### src/rtl/bit_serial_tx.sv
// Byte-to-serial transmitter: start bit, 8 data bits LSB first, optional even parity, stop bit.
// Optional parity bit enabled by defining BIT_SERIAL_TX_PARITY_EN.
module bit_serial_tx #(
  parameter int unsigned CLKS_PER_BIT = 4
) (
  input  logic       inClk,
  input  logic       inRst,
  input  logic [7:0] inData,
  input  logic       inValid,
  output logic       outReady,
  output logic       outTx,
  output logic       outBusy,
  output logic       outDone
);

  localparam int unsigned CNT_W = $clog2(CLKS_PER_BIT + 1);
  localparam logic [CNT_W-1:0] CNT_LAST = CNT_W'(CLKS_PER_BIT - 1);
  localparam logic [CNT_W-1:0] CNT_PRE  = CNT_W'(CLKS_PER_BIT - 2);
  localparam logic ONE_CYCLE = (CLKS_PER_BIT == 1);

  typedef enum logic [2:0] {
    S_IDLE,
    S_START,
    S_DATA,
`ifdef BIT_SERIAL_TX_PARITY_EN
    S_PARITY,
`endif
    S_STOP
  } state_t;

  state_t           r_state;
  logic [CNT_W-1:0] r_cnt;
  logic [2:0]       r_bit;
  logic [7:0]       r_shift;
  logic             r_tx;
  logic             r_ready;
  logic             r_busy;
  logic             r_done;
  logic             w_bit_end;

  assign w_bit_end = (r_cnt == CNT_LAST);

  // Frame sequencer; outDone is raised on the edge that enters the last STOP cycle.
  always_ff @(posedge inClk or posedge inRst) begin
    if (inRst) begin
      r_state <= S_IDLE;
      r_cnt   <= '0;
      r_bit   <= '0;
      r_shift <= '0;
      r_tx    <= 1'b1;
      r_ready <= 1'b1;
      r_busy  <= 1'b0;
      r_done  <= 1'b0;
    end else begin
      r_done <= 1'b0;
      if (r_state != S_IDLE) begin
        r_cnt <= w_bit_end ? '0 : r_cnt + CNT_W'(1);
      end
      case (r_state)
        S_IDLE: begin
          if (inValid) begin
            r_shift <= inData;
            r_state <= S_START;
            r_tx    <= 1'b0;
            r_ready <= 1'b0;
            r_busy  <= 1'b1;
            r_cnt   <= '0;
            r_bit   <= '0;
          end
        end
        S_START: begin
          if (w_bit_end) begin
            r_state <= S_DATA;
            r_tx    <= r_shift[0];
          end
        end
        S_DATA: begin
          if (w_bit_end) begin
            // Rotation leaves the latched byte intact after eight bits.
            r_bit   <= r_bit + 3'd1;
            r_shift <= {r_shift[0], r_shift[7:1]};
            if (r_bit == 3'd7) begin
`ifdef BIT_SERIAL_TX_PARITY_EN
              r_state <= S_PARITY;
              r_tx    <= ^r_shift;
`else
              r_state <= S_STOP;
              r_tx    <= 1'b1;
              r_done  <= ONE_CYCLE;
`endif
            end else begin
              r_tx <= r_shift[1];
            end
          end
        end
`ifdef BIT_SERIAL_TX_PARITY_EN
        S_PARITY: begin
          if (w_bit_end) begin
            r_state <= S_STOP;
            r_tx    <= 1'b1;
            r_done  <= ONE_CYCLE;
          end
        end
`endif
        S_STOP: begin
          if (w_bit_end) begin
            r_state <= S_IDLE;
            r_tx    <= 1'b1;
            r_ready <= 1'b1;
            r_busy  <= 1'b0;
          end else if (!ONE_CYCLE && (r_cnt == CNT_PRE)) begin
            r_done <= 1'b1;
          end
        end
        default: begin
          r_state <= S_IDLE;
          r_tx    <= 1'b1;
          r_ready <= 1'b1;
          r_busy  <= 1'b0;
        end
      endcase
    end
  end

  assign outReady = r_ready;
  assign outTx    = r_tx;
  assign outBusy  = r_busy;
  assign outDone  = r_done;

endmodule

### config.mk
export PLATFORM = ihp-sg13g2
export DESIGN_NAME = bit_serial_tx
export DESIGN_NICKNAME = d
export VERILOG_FILES = /design/src/rtl/bit_serial_tx.sv
export SDC_FILE = /design/constraint.sdc
export NUM_CORES = 1
export LEC_CHECK = 0
export ABC_AREA = 1
export BUFFER_PORTS_ARGS = -buffer_cell sg13g2_buf_1
export CAP_MARGIN = 10
export CORE_AREA = 35 35 98 101
export CTS_CLUSTER_DIAMETER = 40
export DETAILED_ROUTE_END_ITERATION = 10
export DIE_AREA = 0 0 133 136
export GPL_TIMING_DRIVEN = 0
export PLACE_DENSITY = 0.73
export SLEW_MARGIN = 30
export SYNTH_ARGS = -nofsm -noshare
export SYNTH_HDL_FRONTEND = slang
export SYNTH_SLANG_ARGS = --single-unit
### constraint.sdc
create_clock -name inClk -period 2.2 [get_ports inClk]
set_input_delay 0.11 -clock inClk [delete_from_list [all_inputs] [get_ports inClk]]
set_output_delay 0.11 -clock inClk [all_outputs]
set_load 0.01 [all_outputs]
Yosys cells after proc, flatten, opt, wreduce, memory -nomap -nowiden
Cells that the tools add are included.
{ "totals": {"out_inout_bits": 4, "register_bits": 21, "elab_cells": 59, "inputBits": 11} }
{ "classes": {"n_bitwise": 1, "mux": 29, "n_eq_ne": 11, "addsub": 2, "n_reduce_logical": 8} }
{ "ops": {"columns": ["cell", "count"], "rows": [
  ["3-bit 2-to-1 mux", 11],
  ["8-bit 2-to-1 mux", 2],
  ["8-bit case mux with 2 select lines", 1],
  ["3-bit by 2-bit equality test with 1-bit output (second input constant)", 4],
  ["3-bit case mux with 4 select lines", 1],
  ["1-bit 2-to-1 mux", 10],
  ["2-bit != test (second input constant)", 5],
  ["3-bit by 1-bit adder with 3-bit output (second input constant)", 2],
  ["1-bit case mux with 3 select lines", 2],
  ["3-bit case mux with 2 select lines", 1],
  ["3-bit AND reduction", 2],
  ["5-bit AND reduction", 1],
  ["1-bit case mux with 4 select lines", 1],
  ["4-bit AND reduction", 1],
  ["3-bit by 1-bit equality test with 1-bit output (second input constant)", 1],
  ["3-bit equality test (second input constant)", 1],
  ["3-bit zero test", 1],
  ["3-bit nonzero test", 1],
  ["2-bit nonzero test", 1],
  ["2-bit OR reduction", 1],
  ["1-bit inverter", 1]
]} }

Longest topological paths before layout
Gate-level depths: netlist of run 1.
{ "logic_depth": {"ltp_word": 5, "ltp_mapped": 8, "mapped_depth_nobuf": 7} }

Worst setup path after synthesis of run 1
No wires, ideal clock.
{ "synth_timing": {"kind": "flip-flop to flip-flop", "from": "register r_state[0]", "to": "register r_shift[1]", "path_buffers": 1, "stages_incl_launch_ff": 7, "t_required_ps": 2082, "arrival_time_ps": 689, "setup_slack_ps": 1393, "path_cell_list": "dfrbpq_1 -> inv_8 -> nand2_2 -> buf_8 -> o21ai_1 -> nand2_2 -> nand2_2"} }
{ "synth_between": {"elab_chain_cells": 3, "elab_cells_between_ends": 7, "classes_between": "eq/ne (3); mux (1); reduce/logical (3)"} }
{ "synth_rtl": {"columns": ["item", "line_no", "rtl"], "rows": [
  ["start: declaration", "31", "state_t r_state;"],
  ["start signal: assignment", "46", "r_state <= S_IDLE;"],
  ["start signal: assignment", "63", "r_state <= S_START;"],
  ["start signal: assignment", "73", "r_state <= S_DATA;"],
  ["3-bit by 2-bit equality test with 1-bit output / 3-bit zero test (equally long branches)", "59", "case (r_state)"],
  ["2-bit != test (no line) / 2-bit nonzero test (equally long branches)", null, null],
  ["3-bit AND reduction (no line)", null, null],
  ["end signal: assignment", "62", "r_shift <= inData;"],
  ["end signal: assignment", "81", "r_shift <= {r_shift[0], r_shift[7:1]};"],
  ["end: declaration", "34", "logic [7:0] r_shift;"]
]} }
Several ways; a longest one is shown, not always the timed one.
A chain may end at the register's enable or synchronous reset.

Final worst setup path of run 1
{ "layout_timing": {"from": "register r_state[0]", "to": "register r_shift[7]"} }
Same word-level chain as after synthesis.

==> results of run 1 <==
-- area by class of cell --
class | instances | area, um^2 | area share
buffer | 4 | 76.2 | 0.0343
clock buffer | 5 | 45.4 | 0.0204
inverter | 19 | 132 | 0.0595
multi-input combinational | 91 | 831 | 0.374
sequential | 20 | 980 | 0.440
timing repair buffer | 22 | 160 | 0.0718
-- per-stage QoR --
step | hold slack [ns] | cell area [um^2]
finish | 0.131 | 2220
global route | 0.133 | 2220
CTS | 0.121 | 2220
detailed placement | 0.281 | 2180
global placement | 0.279 | 2120
floorplan | 0.260 | 2020
-- worst max-delay path, delay by kind of cell (launching register included) --
kind | cells | cell delay, ns
AND/OR/NAND/NOR | 4 | 0.28
buffers and inverters | 5 | 0.57
flip-flops | 1 | 0.28
-- sequential cells by signal, summed over array words and instances (netlist names) --
register  count
r_shift       8
r_bit         3
r_cnt         3
r_state       2
outBusy       1
outDone       1
outReady      1
outTx         1
-- placed cells by master, fill, tap and decap left out --
| master | count |
|---|---|
| a21oi_1 | 5 |
| a21oi_2 | 1 |
| buf_1 | 22 |
| buf_2 | 5 |
| buf_4 | 2 |
| buf_8 | 2 |
| dfrbpq_1 | 20 |
| inv_1 | 15 |
| inv_4 | 3 |
| inv_8 | 1 |
| nand2_1 | 22 |
| nand2_2 | 23 |
| nand3_1 | 12 |
| nor2_1 | 8 |
| nor2_2 | 2 |
| nor2b_1 | 3 |
| nor3_1 | 1 |
| nor3_2 | 1 |
| nor4_1 | 1 |
| o21ai_1 | 12 |
-- power groups by stage --
stage               Clock [W]  Combinational (W)  Sequential (W)
floorplan                   0           0.000407        0.000783
global placement            0           0.000498        0.000793
detailed placement          0           0.000533        0.000799
CTS                  0.000125           0.000536        0.000791
global route         0.000138           0.000597        0.000802
finish               0.000123           0.000530        0.000791
-- kinds of logic after synthesis --
family / count (synthesis)
AO/OA/AOI/OAI: 18
buffers and inverters: 23
flip-flops: 20
AND/OR/NAND/NOR: 73
-- worst paths after layout --
check                                        from                      to  slack, ns  depth (start not counted)
max                        r_state[0]$_DFFE_PP0P_  r_shift[7]$_DFFE_PP0P_       0.94                          9
min                                       inValid      r_cnt[0]$_DFF_PP0_       0.13                          4
max reg2reg                r_state[0]$_DFFE_PP0P_  r_shift[7]$_DFFE_PP0P_       0.94                          9
min reg2reg                     outTx$_DFFE_PP1P_       outTx$_DFFE_PP1P_       0.29                          2
max in group asynchronous                   inRst  r_shift[5]$_DFFE_PP0P_       1.60                          4
min in group asynchronous                   inRst  r_state[1]$_DFFE_PP0P_       0.29                          3
-- layer usage --
layer   vias to the layer above  global-route usage  wire [um]
Metal1                      492                   -          -
Metal4                        0                   0         86
Metal2                      373              0.0702       1920
Metal3                       15              0.0467       1510
Metal5                        -                   0          0
==> metrics.yaml, run 1 <==
outcome:
  status: "finished, final reports clean"
cells_and_area:
  stdcell_count: 161
  final_util: 0.585
  fillerInstances: 207
  layout.nets: 174
  drive_gt1_frac: 0.248
  num_antenna_cells: 0
  area_growth_syn_to_layout_pct: 10.2
clock_tree:
  cts_buffers: 5
  cts_max_level: 2
  cts-root-buf: "buf_2"
  cts.path.max_buffers: 2
  ctsResizeCount: 0
  clock_latency_ns: 0.19
  clkTransAtPathRegs_ns: 0.06
  ctsHoldBuffers: 0
  cts_sinks: 20
  cts_tree: "built"
  cts_setup_buffers: 0
die:
  io_pins: 15
  initial_core_util: 0.531
  die_y_um: 136
  rows: 16
  dieArea_um2: 18100
  core_um2: 3800
  dieWidth_um: 133
  tapCellCount: 0
grt:
  grt_usage: 0.0286
  grt_start_max_net_pins: 9
  antenna_found_initial: 0
  grt_pass1_vias: 930
  grt_pass1_wl_mm: 5.72
  grt_overflow: 0
timing:
  drv_fanout: 0
  final_hold_viol_count: 0
  final_max_slew_viol_count: 0
  layout_setup_ws_ns: 0.940
  timing.fmax_ghz: 0.793
  clock_skew_ns: 0.00776
  period_share: 0.573
  tns_ns: 0
  finalSetupViolations: 0
  rsz0062_at_grt: "false"
  worstMarginPinSlew_ns: 0.244
  max_slew_margin: 0.903
  period_minus_slack_ns: 1.26
setup_path:
  cp-end-kind: "flip-flop"
  crit_top_cell: "nand2_2"
  cp_max_fo: 8
  startpoint_type: "flip-flop"
  slowest_stage: "dfrbpq_1"
  critical_path_class: "flip-flop to flip-flop"
  crit_required_ns: 2.27
  crit_chain: "inv_8 -> nand2_2 -> buf_1 -> inv_4 -> nand2_2 -> buf_4 -> buf_1 -> nand3_1 -> nand2_2"
  critPathMaxStageDelay_ns: 0.28
  cp.arrival_ns: 1.33
synth:
  yosysMostFrequentCell: "nand2_2"
  synthTopCellsByArea: "dfrbpq_1 (49%), nand2_2 (12%), nand2_1 (7.9%)"
  synth_compound_area_frac: 0.0836
  synth_top_area_share: 0.485
  synth_nets: 145
  ys_warn_count: 1
  yosys.area.top_type: "dfrbpq_1"
  synthMuxAreaShare: 0
  syn_area_per_cell_um2: 15.1
  ys.flop_type: "dfrbpq_1"
  synthDistinctLibCells: 18
  synth-xor-area-share: 0
  synth_comb_area_leader: "simple AND/OR/NAND/NOR gates"
  yosys_register_bits: 20
  syn_inst: 134
  ys_seq_area_frac: 0.485
  netlist_top_cells_count: "nand2_2 (23), nand2_1 (22), dfrbpq_1 (20), inv_1 (15)"
  synthSimpleGateAreaFrac: 0.328
  syn-cell-area_um2: 2020
routing:
  drtAntennaViolNets: 0
  drt_wl_total_mm: 3.52
  via_count: 880
  via_per_inst: 5.47
  drc: 0
  detail_route.wl_per_cell_um: 21.8
  initialDrtViolationCount: 37
  dr.pass1.iters: 4
worst_hold_path:
  hold_class: "primary input to flip-flop"
placed_design:
  gp_congestion: 0.491
  hpwl_mm: 2.77
  dp.cells: 156
  place_ws_ns: 0.961
  portBuffers: 14
power:
  max-vdd-ir-drop_mv: 4.37
  power_density_nw_per_um2: 649
  p_leak_nw: 111
  p_clk_frac: 0.085
  seq_power_share: 0.548
  power.switching_w: 0.000463
  power_w: 0.00144
  power.share.switching: 0.321
  internal-power_w: 0.000980
  combPwrFrac: 0.367
run:
  maxCapViolCount: 0
No activity file was read; power rests on OpenSTA's default activity.
==> inputs of run 2 (changes only) <==
--- a/config.mk
+++ b/config.mk
@@ -5,7 +5,7 @@
 export SDC_FILE = /design/constraint.sdc
 export NUM_CORES = 1
 export LEC_CHECK = 0
-export ABC_AREA = 1
+export ABC_AREA = 0
 export BUFFER_PORTS_ARGS = -buffer_cell sg13g2_buf_1
 export CAP_MARGIN = 10
 export CORE_AREA = 35 35 98 101
@@ -13,7 +13,7 @@
 export DETAILED_ROUTE_END_ITERATION = 10
 export DIE_AREA = 0 0 133 136
 export GPL_TIMING_DRIVEN = 0
-export PLACE_DENSITY = 0.73
+export PLACE_DENSITY = 0.72
 export SLEW_MARGIN = 30
 export SYNTH_ARGS = -nofsm -noshare
 export SYNTH_HDL_FRONTEND = slang
==> constraint.sdc (replaced) <==
create_clock -name inClk -period 1.1 [get_ports inClk]
set_input_delay 0.055 -clock inClk [delete_from_list [all_inputs] [get_ports inClk]]
set_output_delay 0.055 -clock inClk [all_outputs]
set_load 0.01 [all_outputs]
==> run 2 against run 1 <==
Power up 88%. Synthesized area down 6.3%. Via count down 2.0%. Worst hold slack worse by 0.10 ns. Synthesized cell count down 17%. Clock skew down 0.0027 ns. Register-to-register slack worse by 0.89 ns. Fmax up 20%. Global-route usage down 0.066 points. Core utilization down 0.76 points. Non-clock buffer count up 6. Setup slack worse by 0.89 ns.
==> metrics.yaml, run 2 <==
outcome:
  status: "finished, final reports clean"
die:
  io_pins: 15  # unchanged
  rows: 16  # unchanged
  initial_core_util: 0.498  # -0.0334
  dieArea_um2: 18100  # unchanged
  core_um2: 3800  # unchanged
  tapCellCount: 0  # unchanged
  die_y_um: 136  # unchanged
  dieWidth_um: 133  # unchanged
setup_path:
  cp_max_fo: 8  # unchanged
  crit_required_ns: 1.18  # -1.09 ns
  rrSetupSlack_ns: 0.05  # -0.89 ns
  r2r_cells: 6  # -3
  cp-endpoint: "r_bit[1]$_DFFE_PP0P_"
  cp-end-kind: "flip-flop"
  critPathLaunch: "r_state[1]$_DFFE_PP0P_"
  startpoint_type: "flip-flop"
  r2r_end: "r_bit[1]$_DFFE_PP0P_"
  critical_path_class: "flip-flop to flip-flop"
  r2r-start: "r_state[1]$_DFFE_PP0P_"
  cp.arrival_ns: 1.13  # -0.20 ns
synth:
  yosysMostFrequentCell: "dfrbpq_1"
  synthTopCellsByArea: "dfrbpq_1 (52%), a221oi_1 (6.9%), a21oi_1 (5.8%)"
  syn_area_per_cell_um2: 17.0  # +13%
  yosys_register_bits: 20  # unchanged
  synth_top_area_share: 0.518  # +0.0326
  syn-cell-area_um2: 1890  # -6.3%
  ys.flop_type: "dfrbpq_1"
  synth_nets: 122  # -16%
  yosys.area.top_type: "dfrbpq_1"
  synthDistinctLibCells: 23  # +5
  ys_seq_area_frac: 0.518  # +0.0326
  syn_inst: 111  # -17%
  netlist_top_cells_count: "dfrbpq_1 (20), inv_1 (16), a21oi_1 (12), nor3_1 (11), a221oi_1 (9)"
  ys_warn_count: 1  # unchanged
timing:
  period_minus_slack_ns: 1.05  # -0.208 ns
  max_slew_margin: 0.909  # +0.00668
  clock_skew_ns: 0.00504  # -0.00272 ns
  worstMarginPinSlew_ns: 0.228  # -0.0167 ns
  fin_hold_ws_ns: 0.0314  # -0.100 ns
  drv_fanout: 0  # unchanged
  final_hold_viol_count: 0  # unchanged
  period_share: 0.957  # +0.384
  tns_ns: 0  # unchanged
  final_max_slew_viol_count: 0  # unchanged
  finalSetupViolations: 0  # unchanged
  rsz0062_at_grt: "false"
  layout_setup_ws_ns: 0.0476  # -0.892 ns
  timing.fmax_ghz: 0.950  # +20%
grt:
  antenna_found_initial: 0  # unchanged
  grt_usage: 0.0279  # -0.000664
  grt_start_max_net_pins: 9  # unchanged
  grt_pass1_vias: 910  # -2.2%
  grt_pass1_wl_mm: 5.49  # -4.2%
  grt_overflow: 0  # unchanged
cells_and_area:
  num_antenna_cells: 0  # unchanged
  top_regs: "r_shift (8), r_bit (3), r_cnt (3)"
  final_common_cell: "buf_1"
  max_flop_register: "r_shift"
  largest_reg_flops: 8  # unchanged
  area_growth_syn_to_layout_pct: 16.0
  final_cell_mix: "buf_1 (21), dfrbpq_1 (20), inv_1 (16), a21oi_1 (12), nor3_1 (11)"
  drive_gt1_frac: 0.149  # -0.0995
  layout.nets: 154  # -11%
clock_tree:
  cts-root-buf: "buf_2"
  cts_tree: "built"
  cts_buffers: 5  # unchanged
  cts.path.max_buffers: 2  # unchanged
  ctsHoldBuffers: 0  # unchanged
  clkTransAtPathRegs_ns: 0.06  # about the same
  cts_sinks: 20  # unchanged
  clock_latency_ns: 0.19  # about the same
  cts_max_level: 2  # unchanged
placed_design:
  gp_congestion: 0.484  # -1.4%
  place_ws_ns: -0.155  # -1.12 ns
  hpwl_mm: 2.66  # -4.0%
  portBuffers: 14  # unchanged
routing:
  metal4_length_um: 114  # +33%
  wirelength_metal2_mm: 1.83  # -4.4%
  routed-wl-metal3_mm: 1.50  # -1.1%
  drc: 0  # unchanged
  initialDrtViolationCount: 75  # +100%
  via_count: 862  # -2.0%
  drt_wl_total_mm: 3.44  # -2.1%
  drtAntennaViolNets: 0  # unchanged
  detail_route.wl_per_cell_um: 24.4  # +12%
  via_per_inst: 6.11  # +12%
  dr.pass1.iters: 4  # unchanged
power:
  p_leak_nw: 110  # -1.4%
  p_clk_frac: 0.087  # +0.002
  max-vdd-ir-drop_mv: 8.48  # +94%
  power.share.switching: 0.273  # -0.0479
  internal-power_w: 0.00197  # +100%
  power_density_nw_per_um2: 1240  # +90%
  power.switching_w: 0.000741  # +60%
  seq_power_share: 0.560  # +0.012
  combPwrFrac: 0.353  # -0.014
worst_hold_path:
  hold_class: "primary input to flip-flop"
run:
  maxCapViolCount: 0  # unchanged
-- run 2: layout make-up --
| class | instances | area, um^2 |
|---|---|---|
| timing repair buffer | 26 | 240 |
| multi-input combinational | 68 | 737 |
| sequential | 20 | 980 |
| inverter | 16 | 87.1 |
| buffer | 6 | 107 |
| fill | 215 | 1610 |
| clock buffer | 5 | 45.4 |
-- run 2: power by group through the flow --
| stage | clock (W) | combinational (W) | sequential (W) |
|---|---|---|---|
| floorplan | 0 | 0.000621 | 0.00151 |
| finish | 0.000235 | 0.000957 | 0.00152 |
| global placement | 0 | 0.000784 | 0.00153 |
| global route | 0.000275 | 0.00104 | 0.00154 |
| CTS | 0.000244 | 0.000890 | 0.00152 |
| detailed placement | 0 | 0.000845 | 0.00154 |
-- run 2: worst min path at each step --
stage               slack (ns)  cells past startpoint                endpoint       from
floorplan                 0.17                      2  r_shift[1]$_DFFE_PP0P_  inData[1]
global placement          0.23                      3  r_shift[2]$_DFFE_PP0P_  inData[2]
detailed placement        0.23                      3  r_shift[0]$_DFFE_PP0P_  inData[0]
CTS                       0.02                      3  r_shift[0]$_DFFE_PP0P_  inData[0]
global route              0.01                      3  r_shift[3]$_DFFE_PP0P_  inData[3]
finish                    0.03                      3  r_shift[7]$_DFFE_PP0P_  inData[7]
-- run 2: logic make-up after synthesis --
kind of cell,after synthesis,share of synthesized area
AOI/OAI and AO/OA,28,0.163
xor gates and xnor gates,1,0.00767
buffers and inverters,23,0.102
DFF,20,0.518
muxes,3,0.0288
and+or+nand+nor,36,0.181
-- run 2: metrics by stage --
| stage | cell area [um^2] | power (W) | util | cells |
|---|---|---|---|---|
| after CTS | 2150 | 0.00265 | 0.565 | 141 |
| after global routing | 2200 | 0.00286 | 0.577 | 141 |
| after detailed placement | 2070 | 0.00238 | 0.543 | 135 |
| after global placement | 1990 | 0.00231 | 0.524 | 125 |
| after floorplan | 1890 | 0.00213 | - | 111 |
| final | 2200 | 0.00271 | 0.577 | 141 |
-- run 2: critical path: stages (launching register included) --
cell      delay (ns)
dfrbpq_1        0.20
buf_8           0.08
nand3b_1        0.14
buf_4           0.12
buf_2           0.12
nor3_2          0.11
mux2_1          0.17
-- run 2: what timing repair did --
item / in CTS / in global routing
setup buffers: 1 / 1
pin swaps: 1 / 2
resized for setup: 7 / 8
endpoints found under the setup margin: 10 / 10
-- run 2: metal layers --
metal   share of wire  GRT usage  up-vias
Metal4          0.033          0        0
Metal5              0          0        -
Metal1              -          -      465
Metal2           0.53     0.0667      377
Metal3           0.43     0.0471       20
==> inputs of run 3 (changes only) <==
--- a/config.mk
+++ b/config.mk
@@ -6,7 +6,7 @@
 export NUM_CORES = 1
 export LEC_CHECK = 0
 export ABC_AREA = 0
-export BUFFER_PORTS_ARGS = -buffer_cell sg13g2_buf_1
+export BUFFER_PORTS_ARGS = -buffer_cell sg13g2_buf_2
 export CAP_MARGIN = 10
 export CORE_AREA = 35 35 98 101
 export CTS_CLUSTER_DIAMETER = 40
==> run 3 against run 2 <==
Die area unchanged. Fmax increased by 0.79%. Final area decreased by 0.16%. Cell count unchanged. Setup slack improved by 0.0082 ns. Critical path type unchanged. Critical endpoint is now r_bit[2]$_DFFE_PP0P_.
==> metrics.yaml, run 3 (synthesis gave the netlist of run 2 again) <==
outcome:
  status: "finished, final reports clean"
cells_and_area:
  largest_reg_flops: 8  # unchanged
  stdcell_count: 141  # unchanged
  drive_gt1_frac: 0.255  # +0.106
  num_antenna_cells: 0  # unchanged
  final_cell_mix: "buf_2 (21), dfrbpq_1 (19), inv_1 (15), a21oi_1 (12), nor3_1 (11)"
  area_growth_syn_to_layout_pct: 15.8
  fillerInstances: 213  # -0.93%
  max_flop_register: "r_shift"
  top_regs: "r_shift (8), r_bit (3), r_cnt (3)"
  layout.nets: 154  # unchanged
  final_common_cell: "buf_2"
routing:
  drt_wl_total_mm: 3.53  # +2.5%
  drc: 0  # unchanged
  via_per_inst: 6.43  # +5.2%
  metal4_length_um: 78  # -32%
  via_count: 907  # +5.2%
  wirelength_metal2_mm: 1.86  # +1.5%
  drtAntennaViolNets: 0  # unchanged
  routed-wl-metal3_mm: 1.59  # +6.1%
  dr.pass1.iters: 4  # unchanged
  detail_route.wl_per_cell_um: 25.0  # +2.5%
  top_layer_used: "Metal5"
  initialDrtViolationCount: 68  # -9.3%
power:
  p_leak_nw: 111  # +1.5%
  power.switching_w: 0.000745  # +0.54%
  max-vdd-ir-drop_mv: 9.04  # +6.6%
  internal-power_w: 0.00195  # -1.3%
  seq_power_share: 0.567  # +0.007
  p_clk_frac: 0.089  # +0.002
  power_density_nw_per_um2: 1230  # -0.64%
  power.share.switching: 0.277  # +0.00371
  combPwrFrac: 0.345  # -0.008
  power_w: 0.00269  # -0.80%
timing:
  fin_hold_ws_ns: 0.0392  # +0.00777 ns
  timing.fmax_ghz: 0.958  # +0.79%
  layout_setup_ws_ns: 0.0559  # +0.00823 ns
  final_max_slew_viol_count: 0  # unchanged
  tns_ns: 0  # unchanged
  period_share: 0.949  # -0.00749
  final_hold_viol_count: 0  # unchanged
  drv_fanout: 0  # unchanged
  clock_skew_ns: 0.00799  # +0.00295 ns
  max_slew_margin: 0.904  # -0.00569
  period_minus_slack_ns: 1.04  # -0.00823 ns
  worstMarginPinSlew_ns: 0.242  # +0.0143 ns
  finalSetupViolations: 0  # unchanged
die:
  rows: 16  # unchanged
  initial_core_util: 0.498  # unchanged
  tapCellCount: 0  # unchanged
  dieArea_um2: 18100  # unchanged
  core_um2: 3800  # unchanged
  die_y_um: 136  # unchanged
  io_pins: 15  # unchanged
  dieWidth_um: 133  # unchanged
clock_tree:
  cts_sinks: 20  # unchanged
  cts_tree: "built"
  clkTransAtPathRegs_ns: 0.06  # about the same
  cts.path.max_buffers: 2  # unchanged
  clock_latency_ns: 0.19  # about the same
  ctsHoldBuffers: 0  # unchanged
  cts_max_level: 2  # unchanged
  cts_buffers: 5  # unchanged
  cts-root-buf: "buf_2"
setup_path:
  cp_max_fo: 8  # unchanged
  crit_required_ns: 1.17  # about the same
  startpoint_type: "flip-flop"
  r2r_cells: 7  # +1
  cp-end-kind: "flip-flop"
  critical_path_class: "flip-flop to flip-flop"
  cp.arrival_ns: 1.12  # about the same
run:
  maxCapViolCount: 0  # unchanged
grt:
  grt_start_max_net_pins: 9  # unchanged
  grt_pass1_vias: 950  # +4.4%
  grt_overflow: 0  # unchanged
  antenna_found_initial: 0  # unchanged
  grt_pass1_wl_mm: 5.71  # +4.1%
  grt_usage: 0.0283  # +0.000443
placed_design:
  place_ws_ns: -0.132  # +0.0227 ns
  gp_congestion: 0.484  # about the same
  hpwl_mm: 2.66  # -0.27%
  dp.cells: 135  # unchanged
  portBuffers: 14  # unchanged
worst_hold_path:
  hold_class: "primary input to flip-flop"
  holdPathStages: 3  # unchanged
[run 3: changes by cell type in the layout (fill, tap and decap cells not counted)]
| cell | previous run | this run |
|---|---|---|
| buf_2 | 7 | 21 |
| dfrbpq_1 | 20 | 19 |
| buf_8 | 5 | 2 |
| nand2b_2 | 1 | 0 |
| inv_2 | 0 | 1 |
| buf_4 | 4 | 7 |
| nand2b_1 | 2 | 3 |
| inv_1 | 16 | 15 |
| dfrbpq_2 | 0 | 1 |
| buf_1 | 21 | 7 |
[run 3: critical path, stage by stage, from the launching register on]
cell	delay, ns
dfrbpq_1	0.19
buf_8	0.08
buf_4	0.09
nand2b_1	0.10
buf_4	0.10
buf_4	0.10
nor4_2	0.10
mux2_1	0.18
[run 3: power by group through the flow]
stage	Sequential [W]	Clock [W]	Combinational, W
finish	0.00152	0.000239	0.000928
global route	0.00155	0.000273	0.00103
CTS	0.00152	0.000248	0.000893
detailed placement	0.00154	0	0.000853
global placement	0.00153	0	0.000802
floorplan	0.00151	0	0.000621
[run 3: final timing paths]
check / startpoint / end / slack [ns]
worst max register to register: r_state[0]$_DFFE_PP0P_ / r_bit[2]$_DFFE_PP0P_ / 0.06
min in group asynchronous: inRst / r_shift[6]$_DFFE_PP0P_ / 0.26
worst min-delay path: inData[0] / r_shift[0]$_DFFE_PP0P_ / 0.04
worst max-delay path: r_state[0]$_DFFE_PP0P_ / r_bit[2]$_DFFE_PP0P_ / 0.06
max in group asynchronous: inRst / r_cnt[1]$_DFF_PP0_ / 0.52
worst min register to register: outBusy$_DFFE_PP0P_ / outBusy$_DFFE_PP0P_ / 0.30
[run 3: routing by layer]
metal | global-route usage | vias up
Metal1 | - | 467
Metal4 | 0 | 2
Metal5 | 0 | -
Metal3 | 0.0492 | 22
Metal2 | 0.0659 | 416
[run 3: layout make-up]
cell class / count / area (um^2) / share of cell area
Inverter: 16 / 88.9 / 0.0406
Timing Repair Buffer: 26 / 247 / 0.113
Multi-Input combinational cell: 68 / 731 / 0.334
Sequential cell: 20 / 982 / 0.448
Buffer: 6 / 98.0 / 0.0447
Clock buffer: 5 / 45.4 / 0.0207
[run 3: metrics by stage]
step | area (um^2) | util
detailed placement | 2090 | 0.550
finish | 2190 | 0.576
floorplan | 1890 | -
global placement | 2020 | 0.531
CTS | 2170 | 0.570
global route | 2190 | 0.576
[run 3: repair_timing]
action / in CTS / in global routing
gates resized for setup: 6 / 7
endpoints found under the hold margin: 0 / 0
cloned: 0 / 0
pin swaps: 0 / 4
setup buffers: 1 / 1
endpoints found under the setup margin: 10 / 9
